===== src/rtl/log_approx_pkg.sv =====
// Shared constants, FSM state type and polynomial coefficient table for logarithm_approximate.
// All values are signed Q16.16.
package log_approx_pkg;

   localparam int FRAC_BITS = 16;
   localparam logic signed [31:0] LN2       = 32'sh0000B172;
   localparam logic signed [31:0] LN_OF_MIN = 32'shFFF4E8DF;

   typedef enum logic [2:0] {
      S_IDLE  = 3'd0,
      S_NORM  = 3'd1,
      S_POLY  = 3'd2,
      S_SCALE = 3'd3,
      S_DONE  = 3'd4
   } state_t;

   // Coefficient k[idx] of log2(1+f) ~= sum k[i]*f^i on f in [0,1); zero beyond the degree.
   function automatic logic signed [31:0] coef(input int deg, input int idx);
      logic signed [31:0] r;
      r = '0;
      case (deg)
         2: case (idx)
               1:       r = 32'sd88254;
               2:       r = -32'sd22718;
               default: r = '0;
            endcase
         4: case (idx)
               1:       r = 32'sd94538;
               2:       r = -32'sd46753;
               3:       r = 32'sd27925;
               4:       r = -32'sd10174;
               default: r = '0;
            endcase
         default: case (idx)
               1:       r = 32'sd93514;
               2:       r = -32'sd38290;
               3:       r = 32'sd10313;
               default: r = '0;
            endcase
      endcase
      return r;
   endfunction

endpackage


===== src/rtl/log_normalize.sv =====
// Combinational leading-one detector: splits a positive Q16.16 operand into exponent e
// and mantissa fraction f = a/2^e - 1.0 (Q16.16, truncated).
module log_normalize
   import log_approx_pkg::*;
#(
   parameter int BITS = 32
) (
   input  logic [BITS-1:0]        i_a,
   output logic signed [BITS-1:0] o_e,
   output logic [BITS-1:0]        o_f
);
   localparam int PW = $clog2(BITS);

   logic [PW-1:0]   w_p;
   logic [PW-1:0]   w_shamt;
   logic [BITS-1:0] w_shift;

   always_comb begin
      w_p = '0;
      for (int i = 0; i < BITS; i++) begin
         if (i_a[i]) w_p = PW'(i);
      end
   end

   // Leading one moves to bit BITS-2; the FRAC_BITS bits below it are the fraction.
   assign w_shamt = PW'(BITS - 2) - w_p;
   assign w_shift = i_a << w_shamt;
   assign o_f     = (w_shift >> (BITS - 2 - FRAC_BITS)) & BITS'((1 << FRAC_BITS) - 1);
   assign o_e     = $signed(BITS'(w_p)) - BITS'(FRAC_BITS);

endmodule


===== src/rtl/logarithm_approximate.sv =====
// Multi-cycle natural logarithm of a signed Q16.16 operand: normalise, Horner polynomial
// for log2(1+f), scale by ln2. Optional domain_err port: LOGARITHM_APPROXIMATE_DOMAIN_ERR_EN.
module logarithm_approximate
   import log_approx_pkg::*;
#(
   parameter int BITS        = 32,
   parameter     PRECISION   = "FIXED_16_16",
   parameter int POLY_DEGREE = 3
) (
   input  logic            clk,
   input  logic            rst,
   input  logic            in_valid,
   output logic            in_ready,
   input  logic [BITS-1:0] a,
   output logic            out_valid,
   output logic [BITS-1:0] c
`ifdef LOGARITHM_APPROXIMATE_DOMAIN_ERR_EN
   ,
   output logic            domain_err
`endif
);
   localparam int CW = 3;

   if (PRECISION != "FIXED_16_16") begin : g_bad_precision
      $error("logarithm_approximate: only FIXED_16_16 is supported");
   end
   if (POLY_DEGREE < 2 || POLY_DEGREE > 4) begin : g_bad_degree
      $error("logarithm_approximate: POLY_DEGREE must be 2..4");
   end

   logic signed [BITS-1:0] w_k [0:4];
   for (genvar gi = 0; gi <= 4; gi++) begin : g_coef
      assign w_k[gi] = BITS'(coef(POLY_DEGREE, gi));
   end

   state_t                 r_state;
   logic [CW-1:0]          r_cnt;
   logic [BITS-1:0]        r_a;
   logic signed [BITS-1:0] r_e;
   logic signed [BITS-1:0] r_f;
   logic signed [BITS-1:0] r_acc;
   logic                   r_neg;
   logic                   r_in_ready;
   logic                   r_out_valid;
   logic [BITS-1:0]        r_c;
`ifdef LOGARITHM_APPROXIMATE_DOMAIN_ERR_EN
   logic                   r_domain_err;
`endif

   logic signed [BITS-1:0]   w_norm_e;
   logic [BITS-1:0]          w_norm_f;
   logic signed [BITS-1:0]   w_scale_in;
   logic signed [2*BITS-1:0] w_mul_a;
   logic signed [2*BITS-1:0] w_mul_b;
   logic signed [2*BITS-1:0] w_prod_full;
   logic signed [BITS-1:0]   w_prod;

   log_normalize #(.BITS(BITS)) u_norm (
      .i_a (r_a),
      .o_e (w_norm_e),
      .o_f (w_norm_f)
   );

   // Single shared multiplier: Horner step in POLY, ln2 scaling in SCALE.
   assign w_scale_in = (r_e <<< FRAC_BITS) + r_acc;

   always_comb begin
      w_mul_a = (2*BITS)'(r_acc);
      w_mul_b = (2*BITS)'(r_f);
      if (r_state == S_SCALE) begin
         w_mul_a = (2*BITS)'(w_scale_in);
         w_mul_b = (2*BITS)'(LN2);
      end
   end

   assign w_prod_full = w_mul_a * w_mul_b;
   assign w_prod      = BITS'(w_prod_full >>> FRAC_BITS);

   always_ff @(posedge clk or posedge rst) begin
      if (rst) begin
         r_state     <= S_IDLE;
         r_cnt       <= '0;
         r_a         <= '0;
         r_e         <= '0;
         r_f         <= '0;
         r_acc       <= '0;
         r_neg       <= 1'b0;
         r_in_ready  <= 1'b0;
         r_out_valid <= 1'b0;
         r_c         <= '0;
`ifdef LOGARITHM_APPROXIMATE_DOMAIN_ERR_EN
         r_domain_err <= 1'b0;
`endif
      end else begin
         r_out_valid <= 1'b0;
         case (r_state)
            S_IDLE: begin
               if (r_in_ready && in_valid) begin
                  r_a        <= a;
                  r_neg      <= a[BITS-1] || (a == '0);
                  r_in_ready <= 1'b0;
                  r_state    <= S_NORM;
               end else begin
                  r_in_ready <= 1'b1;
               end
            end
            S_NORM: begin
               r_e     <= w_norm_e;
               r_f     <= $signed(w_norm_f);
               r_acc   <= w_k[POLY_DEGREE];
               r_cnt   <= CW'(POLY_DEGREE - 1);
               r_state <= S_POLY;
            end
            S_POLY: begin
               r_acc <= w_prod + w_k[r_cnt];
               if (r_cnt == '0) r_state <= S_SCALE;
               else             r_cnt   <= r_cnt - CW'(1);
            end
            S_SCALE: begin
               // Non-positive operands still take the full latency, then clamp.
               r_c         <= r_neg ? BITS'(LN_OF_MIN) : w_prod;
               r_out_valid <= 1'b1;
`ifdef LOGARITHM_APPROXIMATE_DOMAIN_ERR_EN
               r_domain_err <= r_neg;
`endif
               r_state     <= S_DONE;
            end
            S_DONE: begin
               r_in_ready <= 1'b1;
               r_state    <= S_IDLE;
            end
            default: r_state <= S_IDLE;
         endcase
      end
   end

   assign in_ready  = r_in_ready;
   assign out_valid = r_out_valid;
   assign c         = r_c;
`ifdef LOGARITHM_APPROXIMATE_DOMAIN_ERR_EN
   assign domain_err = r_domain_err;
`endif

endmodule


===== config.mk =====
export PLATFORM = ihp-sg13g2
export DESIGN_NAME = logarithm_approximate
export DESIGN_NICKNAME = d
export VERILOG_FILES = /design/src/rtl/log_approx_pkg.sv /design/src/rtl/log_normalize.sv /design/src/rtl/logarithm_approximate.sv
export SDC_FILE = /design/constraint.sdc
export NUM_CORES = 2
export LEC_CHECK = 0
export ABC_CLOCK_PERIOD_IN_PS = 7000
export BUFFER_PORTS_ARGS = -buffer_cell sg13g2_buf_2
export CORE_MARGIN = 20
export CORE_UTILIZATION = 45
export DETAILED_ROUTE_END_ITERATION = 8
export PLACE_DENSITY_LB_ADDON = 0.25
export REMOVE_ABC_BUFFERS = 1
export SLEW_MARGIN = 0
export SYNTH_ARGS = -nofsm -noshare
export SYNTH_HDL_FRONTEND = slang
export SYNTH_HIERARCHICAL = 1
export SYNTH_SLANG_ARGS = --single-unit

===== constraint.sdc =====
create_clock -name clk -period 7 [get_ports clk]
set_input_delay 1.4 -clock clk [delete_from_list [all_inputs] [get_ports clk]]
set_output_delay 1.4 -clock clk [all_outputs]
set_load 0.05 [all_outputs]

==> flow_summary_export.csv <==
group,metric,value,unit
critical_path,path_common_cell,"buf_2",
critical_path,critPathCaptureType,"flop",
synthesis,syn_inst,11600,
critical_path,slowest_stage,"dfrbpq_2",
critical_path,reg2regPathDepth,46,
drt,ant_nets,0,
global_routing,overflow,0,
sta,slew_headroom,72.4,%
placement,gp_congestion,0.637,
synthesis,yosysWarnings,4,
critical_path,crit_required,7.09,ns
global_routing,grt_pass1_vias,75200,
global_routing,grt_max_degree,17,
sta,hold_viol,0,
placement,port-buffer-count,68,
cells_and_area,drive_above_1_share,5.09,%
global_routing,grt_pass1_wl,566000,microns
floorplanning,core_area,273000,sq um
placement,place_inst,11600,
critical_path,path_delay_family,"buffers and inverters",
cts,cts_sinks,153,
cells_and_area,area_growth_syn_to_layout,1.94,%
floorplanning,die_width,565,microns
critical_path,crit_arrival,7.04,ns
sta,fin_crit_sh,99.3,%
drt,drtIter0Drc,7872,
cells_and_area,final-instance-count-excl-fill,11800,
sta,rsz0062_at_grt,"yes",
sta,drv_fanout,1,
floorplanning,die_y,565,microns
critical_path,cp.buffers_inverters,16,
floorplanning,die_area,319000,sq um
floorplanning,start_util,45.3,%
cts,cts_tree,"built",
critical_path,r2r-end,"r_acc[18]",
min_path,min_path_type,"flop to flop",
sta,skew,0.0454,ns
floorplanning,taps,0,
min_path,whs_endpoint,"c[16]",
cells_and_area,nets,11900,
min_path,min_path_cells,2,
drt,via_per_inst,7.09,
floorplanning,io_pins,69,
placement,place_ws,-0.604,ns
sta,postLayoutSetupSlackWorst,0.0491,ns
drt,num_vias,84000,
critical_path,crit_type,"flop to flop",
cts,hold_buffers,0,
cts,clock-root-buffer,"buf_16",
sta,worstMarginPinSlew,0.693,ns
critical_path,cp-start-kind,"flop",
critical_path,regToRegSetupSlack,0.05,ns
drt,wire_per_inst,33.5,microns
cts,htree_levels,5,
job,maxCapViolCount,0,
cts,clkTransAtPathRegs,0.03,ns
sta,finalSetupTns,0,ns
critical_path,crit_fanout,8,
sta,fmax,144,MHz
outcome,status,"finished, violations left",
global_routing,antenna_found_initial,0,
placement,dp_hpwl,336000,microns
sta,fin_crit,6.95,ns
cts,clockBufferDepth,3,
critical_path,max_stage_delay,0.29,ns
cells_and_area,num-fill-cells,17500,
cts,clkLatencyLatePin,0.34,ns
critical_path,r2r-start,"r_f[3]",
min_path,worstHoldStart,"c[16]",
cts,cts_buffers,49,
cells_and_area,antenna_cells_inserted,0,
global_routing,grt_usage,15.3,%
sta,hold_slack,0.287,ns
drt,drc,0,
drt,wl,397000,microns
outcome,violations,"max-fanout violations",
sta,setup-violations-final,0,
synthesis,avgSynthCellArea,10.7,sq um
sta,slew_violations,0,
drt,drtPass1Iterations,6,
floorplanning,row_count,138,
synthesis,syn-cell-area,124000,sq um
-- flip-flops by register name (all words and copies together), names as in the netlist --
name / count
c: 32
in_ready: 1
out_valid: 1
r_a: 32
r_acc: 32
r_cnt: 3
r_e: 16
r_f: 32
r_neg: 1
r_state: 3
-- worst min-delay path, cell delays in order, from the launching register on --
cell	delay, ns
dfrbpq_1	0.17
nand2_1	0.04
o21ai_1	0.04
-- worst max path at each step --
stage / cells past startpoint / from / slack (ns) / end
after floorplan: 34 / r_state[1] / -22.91 / r_acc[31]
after global placement: 45 / r_state[2] / -0.25 / r_acc[21]
after detailed placement: 46 / r_state[2] / -0.60 / r_acc[21]
after CTS: 49 / r_state[2] / 0.0006 / r_acc[21]
after global routing: 48 / r_state[2] / -0.43 / r_acc[18]
final: 46 / r_f[3] / 0.05 / r_acc[18]
-- layout make-up --
class / count / area [sq um] / share of cell area, %
repair buffers: 1861 / 15400 / 12.2
clock buffers: 49 / 2220 / 1.76
tie cells: 16 / 116 / 0.0920
flip-flops and latches: 153 / 7520 / 5.96
clock inverters: 7 / 38.1 / 0.0302
multi-input cells: 9514 / 99600 / 78.9
inverters: 239 / 1310 / 1.04
-- what timing repair did --
action	in CTS	in global routing
endpoints found under the setup margin	20	23
resized for setup	36	151
setup buffers	53	185
pin swaps	60	196
-- stage by stage --
step	utilization, %	cell area (sq um)
floorplan	-	108000
global placement	44.3	121000
detailed placement	44.3	121000
CTS	45.3	124000
global route	46.2	126000
finish	46.2	126000
-- placed cells by master (no fill, tap or decap), types with 241 or more instances in the layout --
master / n
nor2_1: 906
nand2_1: 1634
nand3_1: 376
a21o_1: 337
inv_1: 241
and2_1: 402
o21ai_1: 1017
buf_1: 1465
buf_2: 304
a21oi_1: 751
xnor2_1: 1331
a22oi_1: 296
xor2_1: 449
-- per-layer routing --
metal | wire length, microns | vias up | part of all wire [%] | GRT usage, %
Metal5 | 7400 | - | 1.9 | 0.719
Metal4 | 48600 | 421 | 12 | 2.47
Metal3 | 174000 | 5704 | 44 | 24.7
Metal2 | 166000 | 38700 | 42 | 34.2
Metal1 | - | 39200 | - | -
Power is not shown: default switching activity piles up to over one toggle a cycle in this logic, so the estimate is an artifact.
